`config.mk`:
```
export PLATFORM = ihp-sg13g2
export DESIGN_NAME = comp_sequencer
export DESIGN_NICKNAME = d
export VERILOG_FILES = /design/src/rtl/comp_sequencer.sv
export SDC_FILE = /design/constraint.sdc
export NUM_CORES = 1
export LEC_CHECK = 0
export BUFFER_PORTS_ARGS = -buffer_cell sg13g2_buf_2
export CORE_MARGIN = 20
export CORE_UTILIZATION = 28
export DETAILED_ROUTE_END_ITERATION = 7
export PLACE_DENSITY = 0.58
export SYNTH_ARGS = -nofsm -noshare
export SYNTH_HDL_FRONTEND = slang
export SYNTH_SLANG_ARGS = --single-unit
```
`constraint.sdc`:
```
create_clock -name clk -period 3.5 [get_ports clk]
set_clock_uncertainty 0.1 [all_clocks]
set_input_delay 0.175 -clock clk [delete_from_list [all_inputs] [get_ports clk]]
set_output_delay 0.175 -clock clk [all_outputs]
set_load 0.005 [all_outputs]
```
`src/rtl/comp_sequencer.sv`:
```
// comp_sequencer: walks a CompUnit slice through a dot product of two paired-element buffers and returns the result.
// Element pairs {2k+1, 2k} are read one cycle ahead of their MAC, so STREAM runs exactly ceil(N/2) cycles.
module comp_sequencer #(
  parameter int value_width = 16,
  parameter int addr_width  = 8,
  parameter int len_width   = 9
) (
  input  logic                     clk,
  input  logic                     rst,
  input  logic                     start,
  input  logic [len_width-1:0]     vec_len,
  input  logic [addr_width-1:0]    act_base,
  input  logic [addr_width-1:0]    wgt_base,
  output logic                     busy,
  output logic                     act_rd_en,
  output logic [addr_width-1:0]    act_rd_addr,
  input  logic [2*value_width-1:0] act_rd_data,
  output logic                     wgt_rd_en,
  output logic [addr_width-1:0]    wgt_rd_addr,
  input  logic [2*value_width-1:0] wgt_rd_data,
  output logic [2:0]               instr,
  output logic [value_width-1:0]   A1,
  output logic [value_width-1:0]   W1,
  output logic [value_width-1:0]   A2,
  output logic [value_width-1:0]   W2,
  input  logic [value_width-1:0]   acc_in,
  output logic [value_width-1:0]   result,
  output logic                     result_valid,
  input  logic                     result_ready,
  output logic                     done
);
  localparam int V = value_width;
  typedef enum logic [2:0] {IDLE, CLEAR, STREAM, WAIT, RESULT} state_t;
  state_t                  state_q, state_d;
  logic [len_width-1:0]    pairs_q, pairs_d, cnt_q, cnt_d, pairs_n;
  logic                    odd_q, odd_d, last, rd;
  logic [addr_width-1:0]   act_ptr_q, act_ptr_d, wgt_ptr_q, wgt_ptr_d;
  logic [V-1:0]            result_q, result_d;
  logic                    result_valid_q, result_valid_d;
  assign pairs_n = {1'b0, vec_len[len_width-1:1]} + {{(len_width-1){1'b0}}, vec_len[0]};
  assign last = cnt_q == pairs_q - 1'b1;
  always_comb begin
    state_d = state_q;
    pairs_d = pairs_q;
    cnt_d = cnt_q;
    odd_d = odd_q;
    act_ptr_d = act_ptr_q;
    wgt_ptr_d = wgt_ptr_q;
    result_d = result_q;
    result_valid_d = result_valid_q;
    rd = 1'b0;
    done = 1'b0;
    instr = 3'b000;
    A1 = '0;
    W1 = '0;
    A2 = '0;
    W2 = '0;
    case (state_q)
      IDLE: if (start) begin
        state_d = CLEAR;
        pairs_d = pairs_n;
        odd_d = vec_len[0];
        cnt_d = '0;
        act_ptr_d = act_base;
        wgt_ptr_d = wgt_base;
      end
      CLEAR: begin
        rd = pairs_q != '0;
        state_d = rd ? STREAM : WAIT;
      end
      STREAM: begin
        rd = !last;
        cnt_d = cnt_q + 1'b1;
        state_d = last ? WAIT : STREAM;
        // a trailing odd element rides in the A2/W2 lane with the A1/W1 lane zeroed
        if (last && odd_q) begin
          instr = 3'b110;
          A2 = act_rd_data[V-1:0];
          W2 = wgt_rd_data[V-1:0];
        end else begin
          instr = 3'b111;
          A1 = act_rd_data[V-1:0];
          W1 = wgt_rd_data[V-1:0];
          A2 = act_rd_data[2*V-1:V];
          W2 = wgt_rd_data[2*V-1:V];
        end
      end
      WAIT: begin
        instr = 3'b001;
        result_d = acc_in;
        result_valid_d = 1'b1;
        state_d = RESULT;
      end
      RESULT: begin
        instr = 3'b001;
        if (result_ready) begin
          result_valid_d = 1'b0;
          done = 1'b1;
          state_d = IDLE;
        end
      end
      default: state_d = IDLE;
    endcase
    if (rd) begin
      act_ptr_d = act_ptr_q + 1'b1;
      wgt_ptr_d = wgt_ptr_q + 1'b1;
    end
  end
  always_ff @(posedge clk or posedge rst) begin
    if (rst) begin
      state_q <= IDLE;
      pairs_q <= '0;
      cnt_q <= '0;
      odd_q <= 1'b0;
      act_ptr_q <= '0;
      wgt_ptr_q <= '0;
      result_q <= '0;
      result_valid_q <= 1'b0;
    end else begin
      state_q <= state_d;
      pairs_q <= pairs_d;
      cnt_q <= cnt_d;
      odd_q <= odd_d;
      act_ptr_q <= act_ptr_d;
      wgt_ptr_q <= wgt_ptr_d;
      result_q <= result_d;
      result_valid_q <= result_valid_d;
    end
  end
  assign busy = state_q != IDLE;
  assign act_rd_en = rd;
  assign wgt_rd_en = rd;
  assign act_rd_addr = rd ? act_ptr_q : '0;
  assign wgt_rd_addr = rd ? wgt_ptr_q : '0;
  assign result = result_q;
  assign result_valid = result_valid_q;
endmodule

```
== Word level (Yosys, flattened, before mapping) ==
Index checks and enable logic that the tools add are counted.

* Register bits after elaboration: 55
* Input port bits: 109
* Output and inout port bits: 104

* $add $sub $neg: 5
* Equal/unequal tests: 7
* Multiplexer cells: 30
* Reductions and logical operators: 15

{| class="wikitable"
|+ Operator list
! kind !! number
|-
| two-way mux 16 bit || 8
|-
| two-way mux 8 bit || 8
|-
| one-hot mux 9 bit (2 select lines) || 1
|-
| adder 8 x 1 -> 8 bit, second input constant || 2
|-
| one-hot mux 3 bit (5 select lines) || 1
|-
| AND reduction 2 bit || 5
|-
| adder 8 x 1 -> 9 bit || 1
|-
| adder 9 x 1 -> 9 bit, second input constant || 1
|-
| equality test 9 bit || 1
|-
| two-way mux 9 bit || 1
|-
| nonzero test 9 bit || 1
|-
| subtractor 9 x 1 -> 9 bit, second input constant || 1
|-
| nonzero test 2 bit || 4
|-
| equality test 3 x 2 -> 1 bit, second input constant || 2
|-
| two-way mux 1 bit || 6
|-
| two-way mux 3 bit || 2
|-
| one-hot mux 3 bit (2 select lines) || 1
|-
| != test 2 bit, second input constant || 2
|-
| one-hot mux 1 bit (2 select lines) || 2
|-
| equality test 3 x 1 -> 1 bit, second input constant || 1
|-
| equality test 3 bit, second input constant || 1
|-
| zero test 3 bit || 1
|-
| nonzero test 3 bit || 1
|-
| OR reduction 2 bit || 1
|-
| 2 further kinds || 2
|}

== Logic depth before layout (Yosys ltp) ==
Gate-level depths: netlist of the first run.

* Depth in word-level cells: 6
* Depth in mapped cells: 12

== Worst setup path before layout of the first run ==
Ideal clock, no wire load.

* Path kind: reg-to-output
* Start point: reg pairs_q[2]
* End point: out A1[0]
* Arrival time: 1399 ps
* Required time: 3225 ps
* Slack: 1826 ps
* Stages on the path, launching flop included: 13
* Buffers on the path: 5
* Cell sequence: dfrbpq_1 > buf_8 > nor4_2 > and2_1 > buf_8 > mux2_1 > nand4_1 > buf_4 > and3_1 > buf_4 > nor2_2 > buf_8 > and2_1

* Longest elaborated chain between the ends: 5

{| class="wikitable"
|+ RTL lines
! element !! line !! text
|-
| start, declared || 35 || <nowiki>logic [len_width-1:0] pairs_q, pairs_d, cnt_q, cnt_d, pairs_n;</nowiki>
|-
| start signal, assigned || 121 || <nowiki>pairs_q <= pairs_d;</nowiki>
|-
| subtractor 9 x 1 -> 9 bit || 41 || <nowiki>assign last = cnt_q == pairs_q - 1'b1;</nowiki>
|-
| equality test 9 bit || 41 ||
|-
| logical AND 1 bit || 76 || <nowiki>if (last && odd_q) begin</nowiki>
|-
| two-way mux 16 bit || 76 ||
|-
| two-way mux 16 bit || 58 || <nowiki>case (state_q)</nowiki>
|-
| end, declared || 22 || <nowiki>output logic [value_width-1:0] A1,</nowiki>
|}

Every way passes these cells.

== Final worst setup path of the first run ==
* Start point: reg pairs_q[0]
* End point: out act_rd_addr[4]

* Longest elaborated chain between the ends: 5
* Elaborated cells on any way between the ends: 6

{| class="wikitable"
|+ RTL lines
! element !! line !! text
|-
| subtractor 9 x 1 -> 9 bit || 41 ||
|-
| equality test 9 bit || 41 ||
|-
| zero test 1 bit || 72 || <nowiki>rd = !last;</nowiki>
|-
| one-hot mux 1 bit (2 select lines) (*) || 58 ||
|-
| two-way mux 8 bit (*) || 133 || <nowiki>assign act_rd_addr = rd ? act_ptr_q : '0;</nowiki>
|-
| end, declared || 16 || <nowiki>output logic [addr_width-1:0] act_rd_addr,</nowiki>
|}

Every way passes the cells marked *; elsewhere a longest branch is shown, timed or not.

==> results of run 1 <==
==> area by class of cell <==
class | instances | area, µm²
fill | 1732 | 16400
multi-input combinational | 424 | 4110
sequential | 55 | 2690
timing repair buffer | 262 | 2290
clock buffer | 9 | 212
inverter | 17 | 98.0
clock inverter | 1 | 5.44
==> final timing paths <==
check | end | slack [ns] | start | cells past startpoint
setup / recovery | act_rd_addr[4] | 0.99 | pairs_q[0] | 12
hold / removal | state_q[2] | 0.08 | result_ready | 2
setup reg to reg | wgt_ptr_q[1] | 1.24 | pairs_q[0] | 11
hold reg to reg | result_valid | 0.21 | result_valid | 2
max in group asynchronous | pairs_q[6] | 2.38 | rst | 5
min in group asynchronous | result[6] | 0.14 | rst | 2
==> cells by family (layout without fill, tap and decap cells) <==
family | count (synthesis) | count (layout)
simple gates | 285 | 285
mux | 19 | 19
flops | 55 | 55
compound gates | 97 | 97
xor+xnor | 23 | 23
buf+inv | 68 | 289
==> worst max-delay path, cell delays in order, from the launching register on <==
cell and delay [ns]:
dfrbpq_1 0.23, nor4_2 0.21, xnor2_1 0.13, a221oi_1 0.10, a221oi_1 0.16, buf_1 0.22, a21oi_2 0.21, nor2_2 0.23
inv_4 0.05, buf_1 0.13, buf_1 0.18, and2_1 0.12, buf_2 0.08
==> state kept, by name, summed over array words and instances, names as in the netlist <==
register,cells
wgt_ptr_q,8
cnt_q,9
act_ptr_q,8
state_q,3
result_valid,1
pairs_q,9
result,16
odd_q,1
==> synthesized netlist by cell type <==
| library cell | count |
|---|---|
| nor4_2 | 2 |
| and2_1 | 61 |
| nand3_1 | 15 |
| dfrbpq_1 | 55 |
| nor2_1 | 32 |
| a221oi_1 | 6 |
| buf_8 | 6 |
| mux2_1 | 19 |
| xnor2_1 | 16 |
| a21o_1 | 7 |
| inv_4 | 1 |
| nor2b_1 | 11 |
| a21oi_2 | 1 |
| nor3_1 | 19 |
| and3_1 | 4 |
| nand2b_1 | 9 |
| nand4_1 | 12 |
| or2_1 | 3 |
| a22oi_1 | 16 |
| nor2_2 | 3 |
| xor2_1 | 7 |
| buf_2 | 8 |
| and4_1 | 6 |
| nand2_1 | 101 |
| nor4_1 | 7 |
| a21oi_1 | 43 |
| buf_1 | 30 |
| o21ai_1 | 24 |
| buf_4 | 7 |
| inv_1 | 16 |
==> power by group <==
group	total [mW]	internal, mW	switching [mW]
logic	1.65	0.796	0.854
clock network	0.342	0.190	0.151
registers	1.39	1.23	0.162
==> routing by layer <==
| metal | up-vias | wire length, µm |
|---|---|---|
| Metal5 | - | 0 |
| Metal4 | 0 | 186 |
| Metal3 | 37 | 10900 |
| Metal2 | 1948 | 9610 |
| Metal1 | 2321 | - |
==> through the flow <==
stage,cell area [µm²],std cells,util (%)
CTS,9400,768,36.4
detailed placement,9190,758,35.6
floorplan,7430,547,-
finish,9400,768,36.4
global placement,9190,758,35.6
global route,9400,768,36.4
==> results.md, run 1 <==
* Largest net degree at the start of global routing at 9
* Worst-Margin Slew at about 0.37 ns
* Via count at ~4,300
* Fmax at roughly 400 MHz
* Final period utilization at between 70% and 80%
* Simple-gate share of the synthesized area at approximately a third
* Fraction of layout cells with a size suffix above 1 at 29.7%
* Max Transition Viols Final at 0
* Worst min-delay path category: input port to register
* Commonest non-fill, non-tap cell in the layout: buf_2
* TNS Setup at 0 ns
* Required time of the critical path at approximately 3.2 ns
* Final HPWL DP at between 15 and 20 mm
* Worst-Skew Late Latency at around 0.18 ns
* Synth Warn # at 1
* Full die area at ~41,000 µm²
* Core area at roughly 26,000 µm²
* Clock tree buffer depth at 2
* DRC errors left at 0
* Global-route wire length before repair at just over 30 mm
* WS Path Type: register to output port
* Final hold violation count at 0
* N_taps at 0
* Detailed Routing Iterations Pass 1 at 4
* Fraction of the mapped netlist area in compound gates at around an eighth
* # Max-Cap Violations at 0
* Routed WL per cell at roughly 27 µm
* Synth area leaders: dfrbpq_1 36%, nand2_1 9.9%, and2_1 7.4%
* Vias per inst at approximately 5.6
* Global router's overall resource usage at 6.45%
* Fin crit period at about 2.5 ns
* Grt ovf at 0
* Root Driver: buf_8
* Startpoint types: register
* Outcome: finished clean
* Metal2 Usage GRT at about 14%
* Hold_ws at around 0.076 ns
* XOR/XNOR Fraction of Synth Area at 4.49%
* Die Wd at around 200 µm
* Register bit total from synthesis at between 50 and 60
* CTS tree: done
* Post-CTS sizing at 0
* Nets@finish at just under 900
* Die height at a little over 200 µm
* Cts hold-fix bufs at 0
* Mapped Area at about 7400 µm²
* H-tree Lvls at 3
* Vias in the first global route at approximately 4,400
* Clk slew on worst S/H paths at around 0.030 ns
* DRT iter0 DRCs at around 150
* N_diodes at 0
* CP Capture Type: output port
* Pre-CTS WS at 1.15 ns
* RSZ-0062 raised after global routing: false
* Part of the Yosys area used for sequential elements at a little over a third
* Top-area cell type share of the netlist area at 36.2%
* Most frequent cells in the layout: 212 x buf_2, 101 x nand2_1, 61 x and2_1, 55 x dfrbpq_1, 50 x buf_1
* Metal3 Track Usage GR at 12.0%
* PortBufs at 212
* Post-Syn Instances at approximately 550
* Io pins at 213
* Largest family of logic cells by synthesized area: simple AND/OR/NAND/NOR gates
* Initial antenna violation count at 0
* Critical Path AT at roughly 2.2 ns
* Max-fanout violation count at 0
* Final WL at slightly above 20 mm
* Synthesized area per cell at roughly 14 µm²
* Mux cell area share after synthesis at 4.64%
* GRT Max-Usage Layer: Metal2
* DRT antenna net count at 0
* Metal4 Use GR at 0%
* Area grow syn2layout at 26.5%
* Cts bufs inserted at 9
* Final Worst Setup Slack at approximately 0.99 ns
* Clk sinks at 55
* Peak VDD IR at 5.45 mV
* Leakage power at about 1100 nW
* Core Rows at 42
* Distinct cells, synth at 30
* Crit-path max FO at 8
* Pwr Total at around 3.4 mW
* Area leader, netlist: dfrbpq_1
* Gpl congestion at between 0.6 and 0.7
* Setup Buffers After CTS at 0
* Post-synthesis net count at between 600 and 700
* Setup-failing EPs final at 0
* Slew HR at 85.1%
* Starting Density at about 29%
* PD cells at between 300 and 400 nW/µm²
Note: power is estimated with default switching activity, not from simulation.
==> run 2, diff against run 1 <==
PLACE_DENSITY = 0.6   (was 0.58)
clock period = 2.02 ns   (was 3.5 ns; I/O delays follow)
==> run 2 against run 1 <==
Critical path depth fell by 1. Final cell count rose by 3.6%. Worst hold slack worse by 0.060 ns. Flip-flop and latch count stayed put. Non-clock buffer count increased by 28. Worst setup slack got worse by 0.86 ns. Count of clock-buffer cells in the layout unchanged. Largest cell class unchanged. Combinational power is 85% higher. Global-route usage decreased by 0.051 points. Sequential share of layout area decreased by 1.1 points. Routed wire length shrank 0.71%.
==> results.md, run 2 (synthesis gave the netlist of run 1 again) <==
* WS Path Type: register to output port
* Routed WL per cell at 25.8 µm
* Leakage power at around 1000 nW
* TNS Setup at 0 ns
* DRT iter0 DRCs at around 160
* Setup-failing EPs final at 0
* Via count at 4,429
* Max reg flops at 16
* Startpoint types: register
* Vias per inst at around 5.6
* Peak VDD IR at between 6 and 7 mV
* Final hold violation count at 0
* CP Capture Type: output port
* Worst-Skew Late Latency at ~0.17 ns
* Die Wd at 203 µm
* Final WL at between 20 and 25 mm
* Fmax at between 500 and 600 MHz
* Slew HR at about nine tenths
* Area grow syn2layout at 31.7%
* Nets@finish at 906
* Core area at 25,800 µm²
* Switching Fraction at 33.9%
* Final Worst Setup Slack at roughly 0.13 ns
* Flop pwr share at ~40%
* Global router's overall resource usage at approximately 6.4%
* Worst min-delay path category: input port to register
* CP Cell Sequence: xnor2_1 > buf_2 > and4_1 > o21ai_1 > nand4_1 > nand3_1 > buf_2 > buf_1 > nand2_1 > a21oi_1 > buf_2
* Clock tree buffer depth at 2
* Max-fanout violation count at 0
* Io pins at between 200 and 250
* N_taps at 0
* Clk sinks at 55
* PortBufs at between 200 and 250
* Global-route wire length before repair at 31.0 mm
* Switching power at about 2 mW
* Fraction of layout cells with a size suffix above 1 at about a third
* Detailed Routing Iterations Pass 1 at 4
* Final period utilization at slightly above 90%
* Cts bufs inserted at 9
* Full die area at 41,200 µm²
* # Max-Cap Violations at 0
* Critical Path AT at approximately 1.7 ns
* CP bufs+invs at 4
* Required time of the critical path at 1.82 ns
* Placed cells at 773
* Worst-Margin Slew at 0.271 ns
* Clk slew on worst S/H paths at ~0.03 ns
* Int Pwr at approximately 4 mW
* Pre-CTS WS at 0.144 ns
* DRC errors left at 0
* Proportion of power drawn by the clock network at around a tenth
* Outcome: finished clean
* CP max stage cell: dfrbpq_1
* Final HPWL DP at around 17 mm
* Gpl congestion at slightly below 0.6
* Initial antenna violation count at 0
* Starting Density at between 20% and 30%
* Max Transition Viols Final at 0
* Combinational fraction of design power at 50.2%
* Largest net degree at the start of global routing at 9
* Fillers at between 1,500 and 2,000
* Grt ovf at 0
* Root Driver: buf_8
* PD cells at between 600 and 700 nW/µm²
* Fin crit period at 1.89 ns
* CP top delay family: buffers and inverters
* Most frequent CP cell: buf_2
* Crit-path max FO at 7
* CTS tree: done
* CP peak stage delay at ~0.20 ns
* N_diodes at 0
* Vias in the first global route at around 4,600
* Die height at a little over 200 µm
* Most frequent cells in the layout: 230 x buf_2, 101 x nand2_1, 60 x and2_1, 52 x dfrbpq_1, 49 x buf_1
* Fin cells at 796
* Core Rows at 42
* H-tree Lvls at 3
* DRT antenna net count at 0
* Commonest non-fill, non-tap cell in the layout: buf_2
## run 2: changes by cell type in the layout (fill, tap and decap cells not counted), sizes merged
cell and change:
dlygate4sd3 +4, buf +24
## run 2: power by group through the flow
stage	registers (mW)	clock network (mW)	logic (mW)
final	2.43	0.591	3.05
after floorplan	2.32	0	1.92
after detailed placement	2.44	0	2.94
after CTS	2.43	0.614	2.97
after global routing	2.49	0.653	3.40
after global placement	2.43	0	2.94
## run 2: repair_timing
action / CTS / global route
pin swaps: 0 / 5
hold buffers: 4 / 0
endpoints found under the setup margin: 36 / 80
cloned: 0 / 0
endpoints found under the hold margin: 4 / 0
gates resized for setup: 1 / 21
setup buffers: 0 / 9
## run 2: final timing paths
path                       depth (start not counted)  slack (ns)    startpoint      endpoint
max                                               11        0.13    pairs_q[8]        W2[11]
min                                                3        0.02   act_base[0]  act_ptr_q[0]
max reg2reg                                       11        0.22    pairs_q[3]  act_ptr_q[5]
min reg2reg                                        2        0.21  result_valid  result_valid
max in group asynchronous                          4        1.10           rst      cnt_q[7]
min in group asynchronous                          2        0.17           rst  wgt_ptr_q[3]
## run 2: layer usage
layer	track usage, %	part of all wire (%)	vias up	wire length, µm
Metal5	0	0	-	0
Metal1	-	-	2376	-
Metal3	11.4	48	34	9910
Metal2	14.5	51	2019	10400
Metal4	0	1.1	0	218
## run 2: cell type report
class | count | area [µm²] | share of cell area [%]
repair buffers | 290 | 2650 | 27.1
clock inverters | 1 | 5.44 | 0.0556
clock buffers | 9 | 212 | 2.17
multi-input cells | 424 | 4120 | 42.1
inverters | 17 | 98.0 | 1.00
flip-flops and latches | 55 | 2700 | 27.6
## run 2: worst reg2reg max path, stage delays in order (launching register included)
cell and delay [ns]:
dfrbpq_1 0.23, nor4_2 0.19, xnor2_1 0.13, a221oi_1 0.10
a221oi_1 0.13, buf_2 0.13, buf_8 0.08, a21oi_2 0.06
buf_2 0.13, buf_2 0.13, o21ai_1 0.11, and4_1 0.16
## run 2: metrics by stage
step	total power [mW]	utilization, %	cell area, µm²	hold WS (ns)
finish	6.08	37.9	9790	0.0160
global route	6.54	37.9	9790	0.00333
CTS	6.01	37.2	9610	0.00233
detailed placement	5.38	36.1	9330	0.155
global placement	5.38	36.1	9320	0.167
floorplan	4.24	-	7430	0.0826
==> run 3, diff against run 2 <==
RECOVER_POWER = 100   (was default)
==> run 3 against run 2 <==
Global-route usage is the same. Critical endpoint is now act_rd_addr[0]. Via count is 0.36% lower. Flip-flop and latch count stayed put. Clock power hardly changed. Sequential share of layout area rose by 0.13 points. Register-to-register slack got worse by 0.06 ns. Total power is 0.94% lower. Final cell count unchanged. Die area is the same.
==> results.md, run 3 (synthesis gave the netlist of run 1 again) <==
* Crit-path max FO at 8
* Max-fanout violation count at 0
* Worst-Skew Late Latency at roughly 0.17 ns
* Storage cell area at ~2700 µm²
* Origin of the critical flop-to-flop path: pairs_q[8]
* Initial antenna violation count at 0
* CP Cell Sequence: xnor2_1 > buf_2 > and4_1 > o21ai_1 > nand4_1 > buf_4 > a21oi_2 > nor2_2 > inv_4 > buf_2 > and2_1 > buf_2
* Required time of the critical path at around 1.8 ns
* Global-route wire length before repair at just over 30 mm
* Largest net degree at the start of global routing at 9
* Vias in the first global route at between 4,000 and 5,000
* Area grow syn2layout at 31.0%
* Core Rows at 42
* Die height at 203 µm
* Leakage power at around 1000 nW
* Io pins at roughly 210
* Routed WL per cell at between 20 and 30 µm
* Clk sinks at 55
* Global router's overall resource usage at under 10%
* Worst-Margin Slew at ~0.27 ns
* CP top delay family: buffers and inverters
* Die Wd at between 200 and 250 µm
* Final hold violation count at 0
* Nets@finish at ~900
* Fin crit period at about 1.9 ns
* Fmax at ~530 MHz
* CP max stage cell: dfrbpq_1
* CP Capture Type: output port
* DRC errors left at 0
* Worst min-delay path category: input port to register
* Final Worst Setup Slack at about 0.13 ns
* Gpl congestion at approximately 0.6
* PortBufs at ~210
* Critical Path AT at 1.69 ns
* Fillers at between 1,500 and 2,000
* Core area at around 26,000 µm²
* Worst Hold Launch: act_base[0]
* Final WL at about 20 mm
* # Max-Cap Violations at 0
* Setup-failing EPs final at 0
* Detailed Routing Iterations Pass 1 at 4
* H-tree Lvls at 3
* Clock tree buffer depth at 2
* Via count at between 4,000 and 5,000
* N_diodes at 0
* Full die area at between 40,000 and 50,000 µm²
* Slew HR at between 80% and 90%
* Peak VDD IR at ~6.5 mV
* Outcome: finished clean
* CP peak stage delay at roughly 0.2 ns
* PD cells at 618 nW/µm²
* Vias per inst at approximately 5.5
* Hold_ws at 0.0156 ns
* Startpoint types: register
* N_taps at 0
* Commonest non-fill, non-tap cell in the layout: buf_2
* Cts bufs inserted at 9
* Final period utilization at between 90% and 100%
* CTS tree: done
* Root Driver: buf_8
* Multi-input gate area at roughly 4100 µm²
* Clk slew on worst S/H paths at about 0.030 ns
* Final HPWL DP at ~17 mm
* Most frequent cells in the layout: 204 x buf_2, 101 x nand2_1, 75 x buf_1, 60 x and2_1, 52 x dfrbpq_1
* Max reg flops at 16
* Worst Setup SP: pairs_q[8]
* Grt ovf at 0
* Starting Density at between 20% and 30%
* Pre-CTS WS at 0.144 ns
* DRT antenna net count at 0
* Fraction of layout cells with a size suffix above 1 at between 20% and 30%
* DRT iter0 DRCs at roughly 140
* WS Path Type: register to output port
* CP bufs+invs at 5
* Max Transition Viols Final at 0
* Most frequent CP cell: buf_2
## run 3: cell types whose count changed in the layout (fill, tap and decap cells not counted)
cell   delta
buf_1    +26
buf_2    -26
## run 3: area by class of cell
type | instances | area share [%]
clock buffer | 9 | 2.18
clock inverter | 1 | 0.0559
inverter | 17 | 1.01
multi-input combinational | 424 | 42.3
sequential | 55 | 27.7
timing repair buffer | 290 | 26.8
## run 3: timing repair
item,CTS,global route
pin swaps,0,5
endpoints found under the hold margin,4,0
endpoints found under the setup margin,36,80
resized for setup,1,21
setup buffers,0,9
hold buffers,4,0
## run 3: final timing paths
check                                 end  slack (ns)  cells past startpoint
min reg2reg                  result_valid        0.21                      2
max reg2reg                  wgt_ptr_q[6]        0.16                     12
max                        act_rd_addr[0]        0.13                     12
max in group asynchronous        cnt_q[7]        1.11                      4
min                          act_ptr_q[0]        0.02                      3
min in group asynchronous    wgt_ptr_q[3]        0.16                      2
## run 3: metal layers
layer   wire, µm  GRT usage, %  vias to the layer above
Metal2     10400          14.5                     2006
Metal4       198             0                        0
Metal5         0             0                        -
Metal1         -             -                     2375
Metal3      9860          11.4                       32
## run 3: worst min-delay path: cells and delay by family
family                 cells  cell delay (ns)
buffers and inverters      1             0.06
AND/OR/NAND/NOR            2             0.09
## run 3: power by group
part	switching (mW)	internal (mW)	total, mW
registers	0.290	2.14	2.43
logic	1.50	1.50	3.00
clock network	0.261	0.330	0.592
## run 3: through the flow
step                      util [%]  TNS (ns)  total power, mW  cells  instance area (µm²)
after floorplan                  -         0             4.24    547                 7430
after global placement        36.1         0             5.38    772                 9320
after detailed placement      36.1         0             5.38    773                 9330
after CTS                     37.2         0             6.01    787                 9610
after global routing          37.7  -0.00730             6.48    796                 9740
final                         37.7         0             6.02    796                 9740
